**src/rtl/ram_arb_defs.sv**
```systemverilog
// Shared constants for the two-port RAM arbiter: default geometry, port IDs
// and the layout of the read-return tag.
package ram_arb_defs;

   localparam int ADDR_W_DEF     = 6;
   localparam int DATA_W_DEF     = 8;
   localparam int RD_LATENCY_DEF = 1;

   localparam logic PORT0 = 1'b0;
   localparam logic PORT1 = 1'b1;

   // Read tag = {valid, port}
   localparam int TAG_W        = 2;
   localparam int TAG_VLD_BIT  = 1;
   localparam int TAG_PORT_BIT = 0;

   function automatic logic [TAG_W-1:0] make_tag(input logic vld, input logic port);
      return {vld, port};
   endfunction

endpackage

```
**src/rtl/rr_arb2.sv**
```systemverilog
// Two-way round-robin grant with a one-bit priority pointer; the pointer
// moves to the non-winning port on every accepted cycle.
module rr_arb2
   import ram_arb_defs::*;
(
   input  logic       clock,
   input  logic       resetn,
   input  logic [1:0] req,
   input  logic       accept,
   output logic [1:0] gnt
);

   logic ptr_q;
   logic ptr_d;

   always_comb begin
      gnt = 2'b00;
      if (!resetn) begin
         gnt = 2'b00;
      end else begin
         case (req)
            2'b01:   gnt = 2'b01;
            2'b10:   gnt = 2'b10;
            2'b11:   gnt = (ptr_q == PORT0) ? 2'b01 : 2'b10;
            default: gnt = 2'b00;
         endcase
      end
   end

   // The winner yields priority to the other port
   always_comb begin
      ptr_d = ptr_q;
      if (accept) begin
         ptr_d = gnt[1] ? PORT0 : PORT1;
      end else begin
         ptr_d = ptr_q;
      end
   end

   always_ff @(posedge clock or negedge resetn) begin
      if (!resetn) begin
         ptr_q <= PORT0;
      end else begin
         ptr_q <= ptr_d;
      end
   end

endmodule

```
**src/rtl/ram_arbiter2.sv**
```systemverilog
// Arbiter/sequencer between two clients and a single-port synchronous RAM:
// registered RAM controls, read-tag pipeline and per-port read-data return.
module ram_arbiter2
   import ram_arb_defs::*;
#(
   parameter int ADDR_W     = ADDR_W_DEF,
   parameter int DATA_W     = DATA_W_DEF,
   parameter int RD_LATENCY = RD_LATENCY_DEF
) (
   input  logic              clock,
   input  logic              resetn,
   input  logic              req0,
   input  logic              we0,
   input  logic [ADDR_W-1:0] addr0,
   input  logic [DATA_W-1:0] wdata0,
   output logic              gnt0,
   output logic              rvalid0,
   output logic [DATA_W-1:0] rdata0,
   input  logic              req1,
   input  logic              we1,
   input  logic [ADDR_W-1:0] addr1,
   input  logic [DATA_W-1:0] wdata1,
   output logic              gnt1,
   output logic              rvalid1,
   output logic [DATA_W-1:0] rdata1,
   output logic [ADDR_W-1:0] ram_address,
   output logic [DATA_W-1:0] ram_data,
   output logic              ram_wren,
   input  logic [DATA_W-1:0] ram_q
);

   logic [1:0]        gnt_s;
   logic              accept_s;
   logic              sel_s;
   logic              sel_we_s;
   logic [ADDR_W-1:0] sel_addr_s;
   logic [DATA_W-1:0] sel_wdata_s;

   logic [ADDR_W-1:0] ram_address_q, ram_address_d;
   logic [DATA_W-1:0] ram_data_q, ram_data_d;
   logic              ram_wren_q, ram_wren_d;

   logic [RD_LATENCY:0][TAG_W-1:0] tag_q, tag_d;
   logic [TAG_W-1:0]               tag_out_s;

   logic              rvalid0_q, rvalid0_d;
   logic              rvalid1_q, rvalid1_d;
   logic [DATA_W-1:0] rdata0_q, rdata0_d;
   logic [DATA_W-1:0] rdata1_q, rdata1_d;

   rr_arb2 u_arb (
      .clock  (clock),
      .resetn (resetn),
      .req    ({req1, req0}),
      .accept (accept_s),
      .gnt    (gnt_s)
   );

   assign gnt0     = gnt_s[0];
   assign gnt1     = gnt_s[1];
   assign accept_s = gnt_s[0] | gnt_s[1];
   assign sel_s    = gnt_s[1] ? PORT1 : PORT0;

   always_comb begin
      sel_we_s    = we0;
      sel_addr_s  = addr0;
      sel_wdata_s = wdata0;
      if (sel_s == PORT1) begin
         sel_we_s    = we1;
         sel_addr_s  = addr1;
         sel_wdata_s = wdata1;
      end else begin
         sel_we_s    = we0;
         sel_addr_s  = addr0;
         sel_wdata_s = wdata0;
      end
   end

   // Address and data hold when idle; wren is a one-cycle strobe per write
   always_comb begin
      ram_address_d = ram_address_q;
      ram_data_d    = ram_data_q;
      ram_wren_d    = 1'b0;
      if (accept_s) begin
         ram_address_d = sel_addr_s;
         ram_data_d    = sel_wdata_s;
         ram_wren_d    = sel_we_s;
      end else begin
         ram_wren_d    = 1'b0;
      end
   end

   always_comb begin
      tag_d    = tag_q;
      tag_d[0] = make_tag(accept_s & ~sel_we_s, sel_s);
      for (int i = 1; i <= RD_LATENCY; i++) begin
         tag_d[i] = tag_q[i-1];
      end
   end

   assign tag_out_s = tag_q[RD_LATENCY];

   // The oldest tag steers ram_q to its owner; the other port keeps its data
   always_comb begin
      rvalid0_d = tag_out_s[TAG_VLD_BIT] & (tag_out_s[TAG_PORT_BIT] == PORT0);
      rvalid1_d = tag_out_s[TAG_VLD_BIT] & (tag_out_s[TAG_PORT_BIT] == PORT1);
      rdata0_d  = rdata0_q;
      rdata1_d  = rdata1_q;
      if (rvalid0_d) begin
         rdata0_d = ram_q;
      end else begin
         rdata0_d = rdata0_q;
      end
      if (rvalid1_d) begin
         rdata1_d = ram_q;
      end else begin
         rdata1_d = rdata1_q;
      end
   end

   always_ff @(posedge clock or negedge resetn) begin
      if (!resetn) begin
         ram_address_q <= {ADDR_W{1'b0}};
         ram_data_q    <= {DATA_W{1'b0}};
         ram_wren_q    <= 1'b0;
         tag_q         <= {((RD_LATENCY+1)*TAG_W){1'b0}};
         rvalid0_q     <= 1'b0;
         rvalid1_q     <= 1'b0;
         rdata0_q      <= {DATA_W{1'b0}};
         rdata1_q      <= {DATA_W{1'b0}};
      end else begin
         ram_address_q <= ram_address_d;
         ram_data_q    <= ram_data_d;
         ram_wren_q    <= ram_wren_d;
         tag_q         <= tag_d;
         rvalid0_q     <= rvalid0_d;
         rvalid1_q     <= rvalid1_d;
         rdata0_q      <= rdata0_d;
         rdata1_q      <= rdata1_d;
      end
   end

   assign ram_address = ram_address_q;
   assign ram_data    = ram_data_q;
   assign ram_wren    = ram_wren_q;
   assign rvalid0     = rvalid0_q;
   assign rvalid1     = rvalid1_q;
   assign rdata0      = rdata0_q;
   assign rdata1      = rdata1_q;

endmodule

```
**config.mk**
```make
export PLATFORM = asap7
export DESIGN_NAME = ram_arbiter2
export DESIGN_NICKNAME = d
export VERILOG_FILES = /design/src/rtl/ram_arb_defs.sv /design/src/rtl/rr_arb2.sv /design/src/rtl/ram_arbiter2.sv
export SDC_FILE = /design/constraint.sdc
export NUM_CORES = 1
export LEC_CHECK = 0
export ABC_CLOCK_PERIOD_IN_PS = 220
export BUFFER_PORTS_ARGS = -buffer_cell BUFx4_ASAP7_75t_R
export CAP_MARGIN = 20
export CORE_MARGIN = 1
export CORE_UTILIZATION = 40
export CORNER = TC
export DETAILED_ROUTE_END_ITERATION = 12
export HOLD_SLACK_MARGIN = 2.0
export MAX_ROUTING_LAYER = M5
export PLACE_DENSITY = 0.7
export SYNTH_ARGS = -nofsm -noshare
export SYNTH_HDL_FRONTEND = slang
export SYNTH_SLANG_ARGS = --single-unit
```
**constraint.sdc**
```tcl
# times in ps, capacitances in fF
create_clock -name clock -period 220 [get_ports clock]
set_clock_uncertainty 15 [all_clocks]
set_input_delay 22 -clock clock [delete_from_list [all_inputs] [get_ports clock]]
set_output_delay 22 -clock clock [all_outputs]
set_load 2 [all_outputs]
```
# After elaboration in Yosys (flattened, before gate mapping)
# Cells that the tools add are included.
[word_totals]
reg_bits = 38
elab_cells = 28
[op_classes]
n_eq_ne = 3
muxes = 9
bitwise = 6
[ops]
columns = ["op", "n"]
rows = [
  ["$mux W8", 1],
  ["$mux W6", 1],
  ["$pmux W2 S3", 1],
  ["$eq A2 B2 Y1 const B", 2],
  ["$mux W1", 4],
  ["$mux W2", 2],
  ["$and A1 B1 Y1", 3],
  ["$eq A2 B1 Y1 const B", 1],
  ["$not A1 Y1", 2],
  ["$or A1 B1 Y1", 1],
]

# Logic depth before layout (Yosys ltp)
[depth]
ltp_word = 7
depth_mapped = 5
depth_no_buf = 3

# By module
# From an unflattened synthesis, not the netlist that was laid out.
[hier_totals]
cells_unflattened = 189
hier_area_um2 = 27.265
[modules_own_cells]
columns = ["module", "n_inst", "cells_each", "area_each_um2", "seq_area_each_um2"]
rows = [
  ["ram_arbiter2", 1, 180, 26.142, 14.026],
  ["rr_arb2", 1, 9, 1.123, 0.379],
]

# Worst setup path after synthesis
# Ideal clock, no wire load.
[synth_path]
path_kind = "flip-flop to flip-flop"
startpoint = "register u_arb.ptr_q"
endpoint = "register ram_address_q[0] (netlist: ram_address[0])"
setup_ps = 8.5
arrival_time_ps = 185.1
required_time_ps = 196.5
setup_slack_ps = 11.4
stages_incl_launch_ff = 5
cell_sequence = "DFFASRHQNx1 > AND2x4 > BUFx2 > OR3x1 > OA211x2"
[synth_between]
elab_chain_cells = 5
word_cells_on_any_way = 6
classes_between = "5 x mux; 1 x bitwise"
[synth_rtl]
columns = ["item", "line", "source"]
rows = [
  ["from (decl)", "rr_arb2.sv:13", "logic ptr_q;"],
  ["from (signal assigned)", "rr_arb2.sv:44", "ptr_q <= ptr_d;"],
  ["$mux W2 (*)", "rr_arb2.sv:24", "2'b11: gnt = (ptr_q == PORT0) ? 2'b01 : 2'b10;"],
  ["$pmux W2 S3 (*)", "rr_arb2.sv:21", "case (req)"],
  ["$mux W2 (*)", "rr_arb2.sv:18", "if (!resetn) begin"],
  ["$mux W1", "ram_arbiter2.sv:62", "assign sel_s = gnt_s[1] ? PORT1 : PORT0;"],
  ["$mux W6", "ram_arbiter2.sv:68", "if (sel_s == PORT1) begin"],
  ["to (signal assigned)", "ram_arbiter2.sv:123", "ram_address_q <= {ADDR_W{1'b0}};"],
  ["to (signal assigned)", "ram_arbiter2.sv:132", "ram_address_q <= ram_address_d;"],
  ["to (decl)", "ram_arbiter2.sv:39", "logic [ADDR_W-1:0] ram_address_q, ram_address_d;"],
]
# Mark *: on every way between the ends. The rest lies on a longest branch, timed or not.
# A chain may end at the register's enable or synchronous reset.

# Final worst setup path
[layout_path]
startpoint = "register u_arb.ptr_q"
endpoint = "output gnt0"
[layout_between]
elab_chain_cells = 3
[layout_rtl]
columns = ["item", "line", "source"]
rows = [
  ["$mux W2", "rr_arb2.sv:24", ""],
  ["$pmux W2 S3", "rr_arb2.sv:21", ""],
  ["$mux W2", "rr_arb2.sv:18", ""],
  ["to (decl)", "ram_arbiter2.sv:16", "output logic gnt0,"],
]
# No other way between the ends.

==> metrics.txt <==
# TYPE chip_impl_metric gauge
chip_impl_metric{name="max_slew_margin",unit="%"} 66.2
chip_impl_metric{name="vdd_drop_max",unit="mV"} 3.11
chip_impl_metric{name="reg2reg_setup_slack",unit="ps"} 4
chip_impl_metric{name="htree_num_levels",unit=""} 2
chip_impl_metric{name="minimum_clock_period",unit="ps"} 240
chip_impl_metric{name="timing.final.setup_violations",unit=""} 2
chip_impl_metric{name="power-per-cell-area",unit="nW/um2"} 14100
chip_impl_info{name="setup_repair_after_global_routing_missed_its_margin",value="yes"} 1
chip_impl_metric{name="port_buffers",unit=""} 76
chip_impl_metric{name="area.growth.synth_to_final",unit="%"} 52.5
chip_impl_metric{name="grt_pass1_wl",unit="um"} 978
chip_impl_metric{name="first_global_vias",unit=""} 2174
chip_impl_metric{name="maxCapViolCount",unit=""} 0
chip_impl_metric{name="critical_path_peak_fanout",unit=""} 2
chip_impl_info{name="path_cells",value="BUFx3 > OA211x2 > BUFx6f"} 1
chip_impl_metric{name="grt.total_usage",unit="%"} 9.89
chip_impl_metric{name="worst_path_buf_inv",unit=""} 2
chip_impl_metric{name="p_leak",unit="nW"} 29.1
chip_impl_metric{name="clock.fmax",unit="GHz"} 4.17
chip_impl_metric{name="path_clk_slew",unit="ps"} 34
chip_impl_metric{name="grt.overflow.total",unit=""} 0
chip_impl_info{name="crit_path_start_kind",value="flip-flop"} 1
chip_impl_metric{name="routed_wire_length_on_m3",unit="um"} 284
chip_impl_info{name="class_of_the_worst_hold_path",value="in2reg"} 1
chip_impl_metric{name="totalWireLength",unit="um"} 607
chip_impl_metric{name="synth_area_per_cell",unit="um2"} 0.140
chip_impl_metric{name="route.detailed.vias_per_inst",unit=""} 5.42
chip_impl_metric{name="drt-pass1-iter-count",unit=""} 4
chip_impl_metric{name="fp.dieW",unit="um"} 10.2
chip_impl_metric{name="pin_count",unit=""} 77
chip_impl_metric{name="hold_slack",unit="ps"} 5.54
chip_impl_metric{name="synthesis.area",unit="um2"} 26.7
chip_impl_metric{name="tightestPinTransition",unit="ps"} 108
chip_impl_metric{name="first_iter_violations",unit=""} 58
chip_impl_metric{name="cts_buffers",unit=""} 5
chip_impl_info{name="critical_path_capture_point_type",value="output port"} 1
chip_impl_metric{name="core",unit="um2"} 63.4
chip_impl_info{name="cts-root-buf",value="BUFx2"} 1
chip_impl_metric{name="antenna_violating_nets_post_route",unit=""} 0
chip_impl_metric{name="dpl_cell_area",unit="um2"} 37.9
chip_impl_metric{name="route.vias.total",unit=""} 2148
chip_impl_metric{name="postLayoutSetupSlackWorst",unit="ps"} -19.8
chip_impl_metric{name="finalNetCount",unit=""} 379
chip_impl_metric{name="die-area",unit="um2"} 103
chip_impl_metric{name="clock_latency",unit="ps"} 53
chip_impl_metric{name="start_util",unit="%"} 42.1
chip_impl_metric{name="rows",unit=""} 29
chip_impl_info{name="timing.critical_path.slowest_stage_cell",value="DFFASRHQNx1"} 1
chip_impl_metric{name="clockBufferDepth",unit=""} 2
chip_impl_metric{name="clkSinkCount",unit=""} 38
chip_impl_metric{name="syn_inst",unit=""} 191
chip_impl_info{name="critical_path_class",value="reg2out"} 1
chip_impl_metric{name="fraction_of_the_yosys_area_taken_by_sequential_cells",unit="%"} 54.0
chip_impl_metric{name="hold_viol",unit=""} 0
chip_impl_metric{name="worst_ep_required_time",unit="ps"} 183
chip_impl_metric{name="antennaDiodeCount",unit=""} 0
chip_impl_info{name="tritoncts_clock_tree",value="done"} 1
chip_impl_metric{name="post_route_non_filler_standard_cell_count",unit=""} 396
chip_impl_info{name="run_status",value="complete, but fails checks"} 1
chip_impl_metric{name="synth_warnings",unit=""} 1
chip_impl_metric{name="remaining_drc_errors",unit=""} 0
chip_impl_metric{name="finalWeightedCongestion",unit=""} 0.560
chip_impl_metric{name="synth_seq_cells",unit=""} 38
chip_impl_metric{name="dp.cells",unit=""} 363
chip_impl_metric{name="critical-path-max-stage-delay",unit="ps"} 70
chip_impl_metric{name="m2_length",unit="um"} 220
chip_impl_info{name="layout_common_cells",value="BUFx4 (74), INVx1 (41), DFFASRHQNx1 (38), TIEHIx1 (38)"} 1
chip_impl_metric{name="synth_unique_cells",unit=""} 18
chip_impl_metric{name="timing.final.max_slew_violations",unit=""} 0
chip_impl_metric{name="grt_start_max_net_pins",unit=""} 31
chip_impl_metric{name="p_total",unit="mW"} 0.573
chip_impl_metric{name="fin_setup_tns",unit="ps"} -22.4
chip_impl_metric{name="postLayoutCellArea",unit="um2"} 40.7
chip_impl_metric{name="timing.final.crit_share",unit="%"} 109
chip_impl_metric{name="detailedPlacementHpwl",unit="um"} 452
chip_impl_metric{name="chipHeight",unit="um"} 10.2
chip_impl_metric{name="m4_length",unit="um"} 73
chip_impl_metric{name="layout-drive-gt1-share",unit="%"} 40.8
chip_impl_metric{name="avgRoutedWirePerCell",unit="um"} 1.53
chip_impl_metric{name="cp.arrival",unit="ps"} 203
chip_impl_info{name="layout_commonest_cell",value="BUFx4"} 1
chip_impl_info{name="violated_checks",value="negative setup slack"} 1
chip_impl_info{name="path_delay_family",value="flip-flops"} 1
[stage by stage]
step | setup slack (ps) | utilization (%)
after global routing | -26.8 | 64.1
after detailed placement | 4.33 | 59.7
after global placement | 8.15 | 59.7
final | -19.8 | 64.1
after CTS | -19.5 | 64.3
after floorplan | 11.4 | -
[layout make-up]
| class | instances | area (um2) |
|---|---|---|
| Multi-Input combinational cell | 102 | 9.68 |
| Timing Repair Buffer | 111 | 10.6 |
| Tap cell | 58 | 1.69 |
| Clock buffer | 8 | 0.816 |
| Sequential cell | 38 | 14.4 |
| Inverter | 41 | 1.79 |
| Fill cell | 387 | 22.7 |
| Tie cell | 38 | 1.66 |
[worst paths after layout]
kind,startpoint,to,depth (start not counted)
max,u_arb.ptr_q,gnt0,3
min,req0,ram_wren,4
max reg2reg,u_arb.ptr_q,ram_address[3],4
min reg2reg,tag_d[2],tag_out_s[0],1
max in group asynchronous,resetn,ram_address[0],6
min in group asynchronous,resetn,rdata1[7],4
[per-layer routing]
layer / part of all wire [%] / global-route usage [%] / vias to the layer above
M1: - / - / 863
M2: 36 / 15.0 / 1111
M3: 47 / 15.3 / 141
M4: 12 / 4.03 / 33
M5: 4.8 / 2.85 / 0
M6: 0 / - / 0
M7: 0 / - / -
[worst register-to-register path: stages, from the launching register on]
cell,delay [ps]
DFFASRHQNx1,70
AND2x4,27
BUFx3,30
OR3x1,36
OA211x2,35
[logic make-up (layout without fill, tap and decap cells)]
kind of cell / after synthesis / after routing / synth area share (%)
AO/OA/AOI/OAI: 35 / 35 / 13.4
AND/OR/NAND/NOR: 67 / 67 / 22.6
other: 1 / 38 / 0.164
flip-flops: 38 / 38 / 54.0
buffers and inverters: 50 / 160 / 9.78
[cells in the mapped netlist (all sizes together)]
master | n | share of area (%)
INV | 41 | 6.7
DFFASRHQN | 38 | 54
OR3 | 29 | 9.5
AO21 | 17 | 5.6
NAND2 | 16 | 5.5
OA211 | 15 | 6.6
NOR2 | 12 | 4.2
AND3 | 9 | 3.0
BUF | 9 | 3.1
OAI21 | 2 | 0.87
AND2 | 1 | 0.55
AOI21 | 1 | 0.44
TIEHI | 1 | 0.16
[where the power goes]
group	switching, mW	leakage (nW)	internal (mW)
Clock	0.0643	0.955	0.0616
Combinational	0.0904	21.6	0.124
Sequential	0.0219	6.51	0.211
Total	0.177	29.1	0.397
[sequential cells by signal, indices dropped and copies added (netlist names)]
name / cells
rdata0: 8
tag_d: 2
rvalid1: 1
ram_wren: 1
ram_data: 8
rvalid0: 1
rdata1: 8
tag_out_s: 2
ram_address: 6
u_arb.ptr_q: 1
[what timing repair did]
action                     4_1_cts  5_1_grt
hold endpoints to repair        56        4
hold buffers                    22        1
setup buffers                    3        1
resized for setup                6        0
pin swaps                        2        1
setup endpoints to repair        2        4
Note: power is estimated with default switching activity, not from simulation.
